**src/rtl/spi_param_reg_bank_if.sv**
```systemverilog
// SPI pins between a host and the register bank.
// The host drives sclk and serial_in; the bank drives serial_out.
interface spi_param_reg_bank_if;
    logic sclk;
    logic serial_in;
    logic serial_out;

    modport master (
        output sclk,
        output serial_in,
        input  serial_out
    );

    modport slave (
        input  sclk,
        input  serial_in,
        output serial_out
    );
endinterface

```
**src/rtl/spi_param_reg_bank.sv**
```systemverilog
// Oversampled SPI slave register bank: address then auto-incrementing
// full-duplex words, frame closed by an sclk idle timeout.
module spi_param_reg_bank #(
    parameter int                  NUM_REGS     = 8,
    parameter int                  DATA_W       = 8,
    parameter int                  ADDR_W       = 8,
    parameter logic [NUM_REGS-1:0] WR_MASK      = 8'hFF,
    parameter int                  IDLE_TIMEOUT = 64,
    parameter int                  SYNC_STAGES  = 2
) (
    input  logic                       iclk,
    input  logic                       rst,
    spi_param_reg_bank_if.slave        spi,
    input  logic [NUM_REGS*DATA_W-1:0] ro_data,
    output logic [NUM_REGS*DATA_W-1:0] regs_out,
    output logic                       wr_strobe,
    output logic [ADDR_W-1:0]          wr_addr,
    output logic                       frame_active
);

    localparam int MAX_W  = (ADDR_W > DATA_W) ? ADDR_W : DATA_W;
    localparam int CNT_W  = $clog2(MAX_W + 1);
    localparam int IDLE_W = $clog2(IDLE_TIMEOUT + 1);

    localparam logic [1:0] IDLE = 2'd0;
    localparam logic [1:0] ADDR = 2'd1;
    localparam logic [1:0] DATA = 2'd2;

    logic [SYNC_STAGES-1:0] sclk_sync;
    logic [SYNC_STAGES-1:0] si_sync;
    logic                   sclk_d;
    logic                   sclk_s;
    logic                   bit_s;
    logic                   rise;
    logic                   fall;

    logic [1:0]        state, state_n;
    logic [CNT_W-1:0]  bit_cnt, bit_n;
    logic [IDLE_W-1:0] idle_cnt, idle_n;
    logic [ADDR_W-1:0] addr_sh, ash_n;
    logic [ADDR_W-1:0] addr_q, addr_n;
    logic [DATA_W-1:0] rx_sh, rx_n;
    logic [DATA_W-1:0] tx_sh, tx_n;
    logic              so_q;

    logic [ADDR_W-1:0] addr_full;
    logic [DATA_W-1:0] rx_full;
    logic [ADDR_W-1:0] rd_addr;
    logic [DATA_W-1:0] rd_val;
    logic              wr_ok;
    logic              wr_en;
    logic [DATA_W-1:0] wr_d;

    logic [DATA_W-1:0] regs [NUM_REGS];

    assign sclk_s    = sclk_sync[SYNC_STAGES-1];
    assign bit_s     = si_sync[SYNC_STAGES-1];
    assign rise      = sclk_s & ~sclk_d;
    assign fall      = ~sclk_s & sclk_d;
    assign addr_full = {bit_s, addr_sh[ADDR_W-1:1]};
    assign rx_full   = {bit_s, rx_sh[DATA_W-1:1]};
    assign rd_addr   = (state == DATA) ? addr_q + 1'b1 : addr_full;

    assign spi.serial_out = so_q;
    assign frame_active   = (state != IDLE);

    // Read-only slots show 0; writable slots show the stored value.
    genvar g;
    generate
        for (g = 0; g < NUM_REGS; g++) begin : g_out
            assign regs_out[g*DATA_W +: DATA_W] =
                WR_MASK[g] ? regs[g] : '0;
        end
    endgenerate

    // Read mux: out of range reads 0, RO slots come from ro_data.
    always_comb begin
        rd_val = '0;
        for (int i = 0; i < NUM_REGS; i++) begin
            if (32'(rd_addr) == i) begin
                rd_val = WR_MASK[i] ? regs[i]
                                    : ro_data[i*DATA_W +: DATA_W];
            end
        end
    end

    // A write lands only on an in-range, writable register.
    always_comb begin
        wr_ok = 1'b0;
        for (int i = 0; i < NUM_REGS; i++) begin
            if (32'(addr_q) == i && WR_MASK[i]) wr_ok = 1'b1;
        end
    end

    // Frame FSM next-state, shifters and idle timeout.
    always_comb begin
        state_n = state;
        bit_n   = bit_cnt;
        idle_n  = idle_cnt;
        ash_n   = addr_sh;
        addr_n  = addr_q;
        rx_n    = rx_sh;
        tx_n    = tx_sh;
        wr_en   = 1'b0;
        wr_d    = rx_full;
        unique case (state)
            IDLE: begin
                idle_n = '0;
                if (rise) begin
                    ash_n   = addr_full;
                    bit_n   = CNT_W'(1);
                    tx_n    = '0;
                    state_n = ADDR;
                end
            end
            ADDR: begin
                if (rise) begin
                    ash_n = addr_full;
                    if (bit_cnt == CNT_W'(ADDR_W - 1)) begin
                        addr_n  = addr_full;
                        bit_n   = '0;
                        tx_n    = rd_val;
                        state_n = DATA;
                    end else begin
                        bit_n = bit_cnt + CNT_W'(1);
                    end
                end
            end
            DATA: begin
                if (rise) begin
                    rx_n = rx_full;
                    tx_n = tx_sh >> 1;
                    if (bit_cnt == CNT_W'(DATA_W - 1)) begin
                        wr_en  = wr_ok;
                        addr_n = addr_q + 1'b1;
                        tx_n   = rd_val;
                        bit_n  = '0;
                    end else begin
                        bit_n = bit_cnt + CNT_W'(1);
                    end
                end
            end
            default: state_n = IDLE;
        endcase
        // An edge on the timeout cycle keeps the frame alive.
        if (state != IDLE) begin
            if (rise || fall) begin
                idle_n = '0;
            end else if (idle_cnt == IDLE_W'(IDLE_TIMEOUT - 1)) begin
                idle_n  = '0;
                bit_n   = '0;
                state_n = IDLE;
            end else begin
                idle_n = idle_cnt + IDLE_W'(1);
            end
        end
    end

    // State, synchronizers, registers and outputs.
    always_ff @(posedge iclk) begin
        if (rst) begin
            sclk_sync <= '0;
            si_sync   <= '0;
            sclk_d    <= 1'b0;
            state     <= IDLE;
            bit_cnt   <= '0;
            idle_cnt  <= '0;
            addr_sh   <= '0;
            addr_q    <= '0;
            rx_sh     <= '0;
            tx_sh     <= '0;
            so_q      <= 1'b0;
            wr_strobe <= 1'b0;
            wr_addr   <= '0;
            for (int i = 0; i < NUM_REGS; i++) regs[i] <= '0;
        end else begin
            sclk_sync <= {sclk_sync[SYNC_STAGES-2:0], spi.sclk};
            si_sync   <= {si_sync[SYNC_STAGES-2:0], spi.serial_in};
            sclk_d    <= sclk_s;
            state     <= state_n;
            bit_cnt   <= bit_n;
            idle_cnt  <= idle_n;
            addr_sh   <= ash_n;
            addr_q    <= addr_n;
            rx_sh     <= rx_n;
            tx_sh     <= tx_n;
            so_q      <= (state_n != IDLE) & tx_n[0];
            wr_strobe <= wr_en;
            if (wr_en) wr_addr <= addr_q;
            for (int i = 0; i < NUM_REGS; i++) begin
                if (wr_en && 32'(addr_q) == i && WR_MASK[i])
                    regs[i] <= wr_d;
            end
        end
    end

endmodule

```
**src/flat_wrapper.sv**
```systemverilog
// flat-port wrapper written by rule: the top's interface ports become plain ports
module spi_param_reg_bank_flat 
#(
    parameter int                  NUM_REGS     = 8,
    parameter int                  DATA_W       = 8,
    parameter int                  ADDR_W       = 8,
    parameter logic [NUM_REGS-1:0] WR_MASK      = 8'hFF,
    parameter int                  IDLE_TIMEOUT = 64,
    parameter int                  SYNC_STAGES  = 2
)
  (iclk, rst, ro_data, regs_out, wr_strobe, wr_addr, frame_active, spi_sclk, spi_serial_in, spi_serial_out);
  spi_param_reg_bank_if spi_i ();
  input  logic iclk;
  input  logic rst;
  input  logic [NUM_REGS*DATA_W-1:0] ro_data;
  output logic [NUM_REGS*DATA_W-1:0] regs_out;
  output logic wr_strobe;
  output logic [ADDR_W-1:0] wr_addr;
  output logic frame_active;
  input wire logic [$bits(spi_i.sclk)-1:0] spi_sclk;
  input wire logic [$bits(spi_i.serial_in)-1:0] spi_serial_in;
  output wire logic [$bits(spi_i.serial_out)-1:0] spi_serial_out;
  assign spi_i.sclk = spi_sclk;
  assign spi_i.serial_in = spi_serial_in;
  assign spi_serial_out = spi_i.serial_out;
  spi_param_reg_bank #(.NUM_REGS(NUM_REGS), .DATA_W(DATA_W), .ADDR_W(ADDR_W), .WR_MASK(WR_MASK), .IDLE_TIMEOUT(IDLE_TIMEOUT), .SYNC_STAGES(SYNC_STAGES)) u_core (.iclk(iclk), .rst(rst), .spi(spi_i), .ro_data(ro_data), .regs_out(regs_out), .wr_strobe(wr_strobe), .wr_addr(wr_addr), .frame_active(frame_active));
endmodule
```
**config.mk**
```make
export PLATFORM = asap7
export DESIGN_NAME = spi_param_reg_bank_flat
export DESIGN_NICKNAME = d
export VERILOG_FILES = /design/src/rtl/spi_param_reg_bank_if.sv /design/src/rtl/spi_param_reg_bank.sv /design/src/flat_wrapper.sv
export SDC_FILE = /design/constraint.sdc
export NUM_CORES = 1
export LEC_CHECK = 0
export BUFFER_PORTS_ARGS = -buffer_cell BUFx2_ASAP7_75t_R
export CAP_MARGIN = 5
export CORE_UTILIZATION = 55
export CORNER = TC
export CTS_CLUSTER_SIZE = 28
export DETAILED_ROUTE_END_ITERATION = 12
export GPL_ROUTABILITY_DRIVEN = 0
export PLACE_DENSITY = 0.81
export SYNTH_ARGS = -nofsm -noshare
export SYNTH_HDL_FRONTEND = slang
export SYNTH_SLANG_ARGS = --single-unit
```
**constraint.sdc**
```tcl
# times in ps, capacitances in fF
create_clock -name iclk -period 850 [get_ports iclk]
set_clock_uncertainty 20 [all_clocks]
set_input_delay 42.5 -clock iclk [delete_from_list [all_inputs] [get_ports iclk]]
set_output_delay 42.5 -clock iclk [all_outputs]
set_load 1 [all_outputs]
```
==> results of run 1 <==
## kinds of logic (layout without fill, tap and decap cells)
| kind of cell | Yosys count | in the layout | share of synthesized area, % |
|---|---|---|---|
| simple gates | 203 | 203 | 21.6 |
| compound gates | 195 | 195 | 27.6 |
| buf+inv | 151 | 223 | 9.33 |
| flops | 122 | 122 | 41.0 |
| xor+xnor | 3 | 3 | 0.554 |
## synth_stat cells (5+ instances only)
cell type	instances	area (µm²)
DFFHQNx1	122	35.6
AND3x1	24	2.10
OR4x1	7	0.714
AO21x1	24	2.10
NAND2x1	47	4.11
OR4x2	5	0.583
OAI21x1	43	5.02
INVx1	107	4.68
AND2x2	21	1.84
OA21x2	18	1.84
OR3x1	57	4.99
NOR2x1	14	1.22
OA22x2	6	0.875
OA211x2	57	6.65
OAI22x1	20	2.92
OA222x2	11	1.92
BUFx2	39	2.84
OR2x2	14	1.22
AOI22x1	5	0.729
## cells in the final DEF, fill, tap and decap left out, types with 3 or more instances in the layout
| master | n |
|---|---|
| INVx1 | 107 |
| OA22x2 | 6 |
| NOR2x1 | 14 |
| AOI21x1 | 3 |
| OA211x2 | 57 |
| OR5x1 | 3 |
| NAND2x1 | 47 |
| OA21x2 | 18 |
| OR4x2 | 5 |
| AOI22x1 | 5 |
| BUFx2 | 85 |
| AND3x1 | 24 |
| OR4x1 | 7 |
| BUFx4f | 3 |
| OR3x1 | 57 |
| DFFHQNx1 | 122 |
| OR2x2 | 14 |
| OA222x2 | 11 |
| AO21x1 | 24 |
| OAI21x1 | 43 |
| BUFx10 | 22 |
| AND2x2 | 21 |
| OAI22x1 | 20 |
## report_power, final
group	switching (mW)	internal [mW]	total [mW]
Combinational	0.00963	0.00523	0.0149
Clock	0.0680	0.131	0.199
Sequential	0.00170	0.172	0.174
## layer usage
metal | wire length [µm] | vias up
M1 | - | 2453
M2 | 688 | 3480
M3 | 958 | 436
M4 | 207 | 80
M5 | 64 | 0
M6 | 0 | 0
M7 | 0 | -
## tightest hold or removal path: stages
cell,delay (ps)
BUFx2,15
BUFx2,17
BUFx2,17
AND2x2,17
BUFx2,17
## worst paths after layout
kind,end,slack (ps),cells past startpoint
setup / recovery,u_core.regs[0][50]$_DFFE_PP_,335,8
hold / removal,u_core.sclk_sync[0]$_SDFF_PP0_,10,5
setup reg to reg,u_core.regs[0][50]$_DFFE_PP_,335,8
hold reg to reg,u_core.sclk_sync[1]$_SDFF_PP0_,27,1
## through the flow
step / power (mW) / std cells / setup WS [ps]
after floorplan: 0.192 / 674 / 471
after global placement: 0.193 / 802 / 349
after detailed placement: 0.193 / 802 / 342
after CTS: 0.389 / 838 / 342
after global routing: 0.395 / 838 / 320
final: 0.388 / 838 / 335
## state kept, by name, summed over array words and instances, names as in the netlist, 2 cells and up
signal,flops
u_core.regs,64
u_core.addr_q,8
u_core.tx_sh,8
u_core.wr_addr,8
u_core.addr_sh,7
u_core.idle_cnt,7
u_core.rx_sh,7
u_core.bit_cnt,4
u_core.sclk_sync,2
u_core.si_sync,2
u_core.state,2
## what timing repair did
| item | in CTS | in global routing |
|---|---|---|
| endpoints found under the hold margin | 2 | 0 |
| hold buffers | 6 | 0 |
| resized for setup | 0 | 0 |
## final cells by class
class	count	area (µm²)
fillers	765	57.6
clock buffers	28	5.45
clock inverters	2	0.146
flip-flops and latches	122	35.6
repair buffers	85	6.21
inverters	108	4.74
multi-input cells	401	43.2
well taps	92	2.68
==> out/results.env, run 1 <==
OUTCOME='complete, no violations'
POSTPLACECELLAREA_UM2=92.0
WORST_PIN_SLEW_PS=220
ROUTE.DETAILED.VIAS_PER_INST=7.70
MAPPEDNETLISTAREA_UM2=86.9
DRT-WIRELENGTH-PER-CELL_UM=2.29
FINAL_MAX_SLEW_VIOL_COUNT=0
MIN_PERIOD_OVER_PERIOD_PCT=60.6
HOLD-WORST-SLACK_PS=10.1
FINALHOLDVIOLCOUNT=0
SLEW_HEADROOM_PCT=31.3
DR.PASS1.ITERS=4
M2_USAGE_PCT=23.6
SOURCE_TO_SINK_CLOCK_DELAY_AT_THE_LATER_PIN_OF_THE_WORST_SKEW_PAIR_PS=83
POSTLAYOUTCELLAREA_UM2=98.0
CTS_ROOT_BUFFER='BUFx4'
DESIGN.FINAL.NETS=803
HOLD_PATH_STARTPOINT='spi_sclk'
WORSTPATHREQUIRED_PS=899
TRACK_USAGE_PCT=11.0
TIMING.CRITICAL_PATH.SLOWEST_CELL_DELAY_PS=100
WORST_HOLD_PATH_TYPE='primary input to flop'
POST-CTS-SETUP-BUFFERS=0
CORE_AREA_UM2=156
FINAL_COUNT_OF_NEGATIVE_SETUP_SLACK_ENDPOINTS=0
CTS_TREE='done'
SUM_OF_BUFFERS_AND_INVERTERS_ON_THE_CRITICAL_PATH=1
WORST_R2R_STARTPOINT='u_core.state[1]$_SDFF_PP0_'
YOSYSSEQAREASHARE_PCT=41.0
GLOBALROUTE.BUSIESTLAYER='M2'
TIMING.CRITICAL_PATH.CELLS='INVx2, AND2x2, NAND2x1, OR3x1, NOR2x1, AND2x2, NAND2x1, OA211x2'
GRT_SETUP_UNREPAIRED='false'
ROW_COUNT=46
PATH_CLK_SLEW_PS=14
FFS_LATCHES_SYNTH=122
WORSTSETUPPATHTYPE='flop to flop'
FP.DIEH_UM=14.6
FLOW.AREA_GROWTH_FROM_SYNTHESIS_PCT=12.8
DRT_ITER0_DRC=173
IO_BUFFER_COUNT=78
GRT_START_MAX_NET_PINS=54
NUMBER_OF_TOP_LEVEL_PINS=143
DETAILROUTE.VIA_COUNT=6449
END_KIND='flop'
DIE_W_UM=14.6
LAYOUT-DRIVE-GT1-SHARE_PCT=35.0
DIE-AREA_UM2=212
CTSLONGESTPATHBUFFERS=2
GRT_PASS1_WL_UM=2960
VDD_DROP_MAX_mV=1.38
FIRST_GLOBAL_VIAS=5978
CRITICAL-PATH-TOP-DELAY-FAMILY='simple AND/OR/NAND/NOR gates'
DETAILED_PLACE_HPWL_UM=1360
NUMCLOCKSINKS=122
POWERDENSITY_nW_PER_UM2=3960
PATH_MAX_FANOUT=16
LAYOUT.CORE_UTILIZATION_PCT=63.0
GR-TOTAL-OVERFLOW=0
NETLIST_INSTANCES=674
CRIT_PATH_START='u_core.state[1]$_SDFF_PP0_'
FINAL.MIN_CLOCK_PERIOD_PS=515
TOTAL_WIRELENGTH_UM=1920
ROUTE.DETAILED.DRC=0
WORSTSETUPSTARTPOINTTYPE='flop'
DETAIL-ROUTE-ANTENNA-NETS=0
MAPPED_NETS=742
ARRIVAL_PS=564
SYNTHDISTINCTLIBCELLS=40
ANTENNA-DIODE-COUNT=0
CTS.HTREE.LEVELS=4
GROUTE.LAYER.M4.USAGE_PCT=4.56
TRITONCTS.NUM_BUFFERS=17
GRT.M3_USAGE_PCT=22.4
TIMING.SETUP.TNS_PS=0
YS.FLOP_TYPE='DFFHQNx1'
MAXCAPVIOLCOUNT=0
P_LEAK_nW=99.3
MAX_FCLK_GHz=1.94
CRITPATHSLOWESTCELL='DFFHQNx1'
INITIAL_UTILIZATION_PCT=55.8
ASYNCSETRESETFLOPFRACSYNTH_PCT=0
SYN_AVG_CELL_AREA_UM2=0.129
YOSYSWARNINGCOUNT=1
No activity file was read; power rests on OpenSTA's default activity.
==> run 2: changes to the inputs <==
--- a/config.mk
+++ b/config.mk
@@ -5,6 +5,7 @@
 export SDC_FILE = /design/constraint.sdc
 export NUM_CORES = 1
 export LEC_CHECK = 0
+export ABC_AREA = 1
 export BUFFER_PORTS_ARGS = -buffer_cell BUFx2_ASAP7_75t_R
 export CAP_MARGIN = 5
 export CORE_UTILIZATION = 55
==> constraint.sdc (replaced) <==
# times in ps, capacitances in fF
create_clock -name iclk -period 489 [get_ports iclk]
set_clock_uncertainty 20 [all_clocks]
set_input_delay 24.45 -clock iclk [delete_from_list [all_inputs] [get_ports iclk]]
set_output_delay 24.45 -clock iclk [all_outputs]
set_load 1 [all_outputs]
==> run 2 against run 1 <==
Via count increased by 0.99%. Clock power increased by 70%. Total power increased by 76%. Sequential share of layout area decreased by 1.3 points. Core utilization increased by 1.7 points. Final cell count increased by 9.5%. Synthesized cell count increased by 8.2%. Worst hold slack got worse by 0.29 ps. Critical path type unchanged. Largest cell class unchanged. Largest power group unchanged.
==> out/results.env, run 2 <==
WORSTPATHREQUIRED_PS=533
SLEW_HEADROOM_PCT=58.3
DIE-AREA_UM2=216
CTS_HOLD_REPAIR.BUFFERS=9
CTS_TREE='done'
HOLD_PATH_STARTPOINT='spi_serial_in'
YOSYSWARNINGCOUNT=1
DETAILROUTE.VIA_COUNT=6513
CORE_AREA_UM2=157
DR.PASS1.ITERS=4
HOLD-PATH-ENDPOINT='u_core.si_sync[0]$_SDFF_PP0_'
DESIGN.FINAL.NETS=883
ARRIVAL_PS=492
FINAL.MIN_CLOCK_PERIOD_PS=448
IO_BUFFER_COUNT=78
YS.FLOP_TYPE='DFFHQNx1'
DPL.CELL_COUNT=879
LAYOUT.CELLS.NON_FILLER=918
FINAL_COMMON_CELL='INVx1'
SYN_AVG_CELL_AREA_UM2=0.122
ASYNCSETRESETFLOPFRACSYNTH_PCT=0
VDD_DROP_MAX_mV=2.39
PATH_MAX_FANOUT=13
FP.DIEH_UM=14.7
YOSYSMOSTFREQUENTCELL='INVx1'
WORST_R2R_STARTPOINT='u_core.addr_q[0]$_SDFFE_PP0P_'
QUANTITY_OF_GATES_RESIZED_FOLLOWING_CTS=0
SOURCE_TO_SINK_CLOCK_DELAY_AT_THE_LATER_PIN_OF_THE_WORST_SKEW_PAIR_PS=83
PATH_CLK_SLEW_PS=14
FINAL_MAX_SLEW_VIOL_COUNT=0
DRT_ITER0_DRC=214
CTS.HTREE.LEVELS=4
ANTENNA-DIODE-COUNT=0
FINALHOLDVIOLCOUNT=0
MAPPEDNETLISTAREA_UM2=88.6
TIMING.HOLD.WORST_PATH_DEPTH=6
SYNTHDISTINCTLIBCELLS=36
INITIAL_UTILIZATION_PCT=56.4
GRT_PASS1_WL_UM=3020
WORSTSETUPSTARTPOINTTYPE='flop'
LAYOUT.CORE_UTILIZATION_PCT=64.7
TOTALPOWERFINAL_mW=0.685
DRT-WIRELENGTH-PER-CELL_UM=2.07
YOSYSSEQAREASHARE_PCT=40.2
POST-CTS-SETUP-BUFFERS=0
WORST_PIN_SLEW_PS=133
N_FILL_CELL=770
ROUTE.DETAILED.VIAS_PER_INST=7.09
DETAIL-ROUTE-ANTENNA-NETS=0
OUTCOME='complete, no violations'
NUMBER_OF_TOP_LEVEL_PINS=143
FINAL_COUNT_OF_NEGATIVE_SETUP_SLACK_ENDPOINTS=0
DETAILED_PLACE_HPWL_UM=1400
WORST_HOLD_PATH_TYPE='primary input to flop'
NUMCLOCKSINKS=122
ROW_COUNT=46
CTSLONGESTPATHBUFFERS=2
NETLIST_INSTANCES=729
POWERDENSITY_nW_PER_UM2=6750
WORSTSETUPPATHTYPE='flop to flop'
FLOW.AREA_GROWTH_FROM_SYNTHESIS_PCT=14.6
MAXCAPVIOLCOUNT=0
MAX_FCLK_GHz=2.23
TOTAL_WIRELENGTH_UM=1900
WORST-R2R-CELL-COUNT=14
GRT_SETUP_UNREPAIRED='false'
LARGEST_REGISTER='u_core.regs'
HOLD-WORST-SLACK_PS=9.77
FIRST_GLOBAL_VIAS=6281
GR-TOTAL-OVERFLOW=0
FFS_LATCHES_SYNTH=122
MAPPED_NETS=797
P_LEAK_nW=99.9
TIMING.SETUP.TNS_PS=0
TRACK_USAGE_PCT=11.0
SYNTH_AREA_LEADERS='DFFHQNx1 (40%), AO21x1 (9.1%), NOR2x1 (7.9%), INVx1 (6.8%), AOI21x1 (4.3%)'
MOST-COMMON-LAYOUT-CELLS='INVx1 (138), DFFHQNx1 (122), AO21x1 (92), BUFx2 (89), NOR2x1 (80)'
REG2REG_SLACK_PS=41
YOSYS.AREA.TOP_TYPE_SHARE_PCT=40.2
END_KIND='flop'
GRT_START_MAX_NET_PINS=35
LAYOUT-DRIVE-GT1-SHARE_PCT=26.9
SYNTH_LARGEST_AREA_CELL='DFFHQNx1'
TRITONCTS.NUM_BUFFERS=17
CTS_ROOT_BUFFER='BUFx4'
ROUTE.DETAILED.DRC=0
DIE_W_UM=14.7
MIN_PERIOD_OVER_PERIOD_PCT=91.7
R2R-END='u_core.tx_sh[3]$_SDFFE_PP0P_'
LARGEST_REGISTER_FFS=64
POST_SYNTH_MOST_FREQUENT_CELLS='INVx1 (138), DFFHQNx1 (122), AO21x1 (92)'
## run 2: cell type report
type / instances / area, µm² / area share [%]
multi-input cells: 439 / 44.7 / 44.0
well taps: 92 / 2.68 / 2.64
clock buffers: 27 / 5.21 / 5.13
repair buffers: 93 / 6.87 / 6.77
flip-flops and latches: 122 / 35.6 / 35.1
clock inverters: 3 / 0.219 / 0.215
inverters: 142 / 6.28 / 6.19
## run 2: worst max path at each step
stage,from,to,depth (start not counted)
floorplan,u_core.addr_q[0]$_SDFFE_PP0P_,u_core.spi.serial_out$_SDFF_PP0_,14
global placement,u_core.addr_q[0]$_SDFFE_PP0P_,u_core.tx_sh[3]$_SDFFE_PP0P_,14
detailed placement,u_core.addr_q[0]$_SDFFE_PP0P_,u_core.tx_sh[3]$_SDFFE_PP0P_,14
CTS,u_core.addr_q[0]$_SDFFE_PP0P_,u_core.tx_sh[3]$_SDFFE_PP0P_,14
global route,u_core.addr_q[0]$_SDFFE_PP0P_,u_core.tx_sh[3]$_SDFFE_PP0P_,14
finish,u_core.addr_q[0]$_SDFFE_PP0P_,u_core.tx_sh[3]$_SDFFE_PP0P_,14
## run 2: cells by family (layout without fill, tap and decap cells)
kind of cell / count (synthesis) / in the layout / share of synthesized area [%]
DFF: 122 / 122 / 40.2
buffers and inverters: 168 / 265 / 9.43
and+or+nand+nor: 219 / 219 / 24.2
xor gates and xnor gates: 7 / 7 / 1.30
AOI/OAI and AO/OA: 213 / 213 / 25.0
## run 2: stage by stage
stage	area, µm²	setup WS, ps
floorplan	88.6	81.7
global placement	95.4	55.0
detailed placement	95.4	51.0
CTS	101	44.8
global route	101	23.2
finish	101	40.6
## run 2: metal layers
layer / GRT usage [%] / vias up / routed length (µm)
M2: 22.5 / 3429 / 624
M4: 2.96 / 89 / 203
M6: 0 / 0 / 0
M7: 0 / - / 0
M3: 24.2 / 466 / 995
M1: - / 2529 / -
M5: 3.74 / 0 / 80
## run 2: power by group
group,leakage (nW),switching [mW],internal (mW)
logic,65.2,0.0301,0.0138
registers,26.7,0.00246,0.301
clock network,7.92,0.119,0.219
total,99.9,0.151,0.534
## run 2: worst max-delay path, cell delays in order, from the launching register on
cell	delay [ps]
DFFHQNx1	76
NOR2x2	37
BUFx3	40
XOR2x2	39
OA21x2	23
INVx1	15
NOR2x2	20
INVx1	14
NOR3x1	32
NAND2x1	28
OAI21x1	20
NOR2x1	16
NAND3x1	19
OAI21x1	14
AOI21x1	14
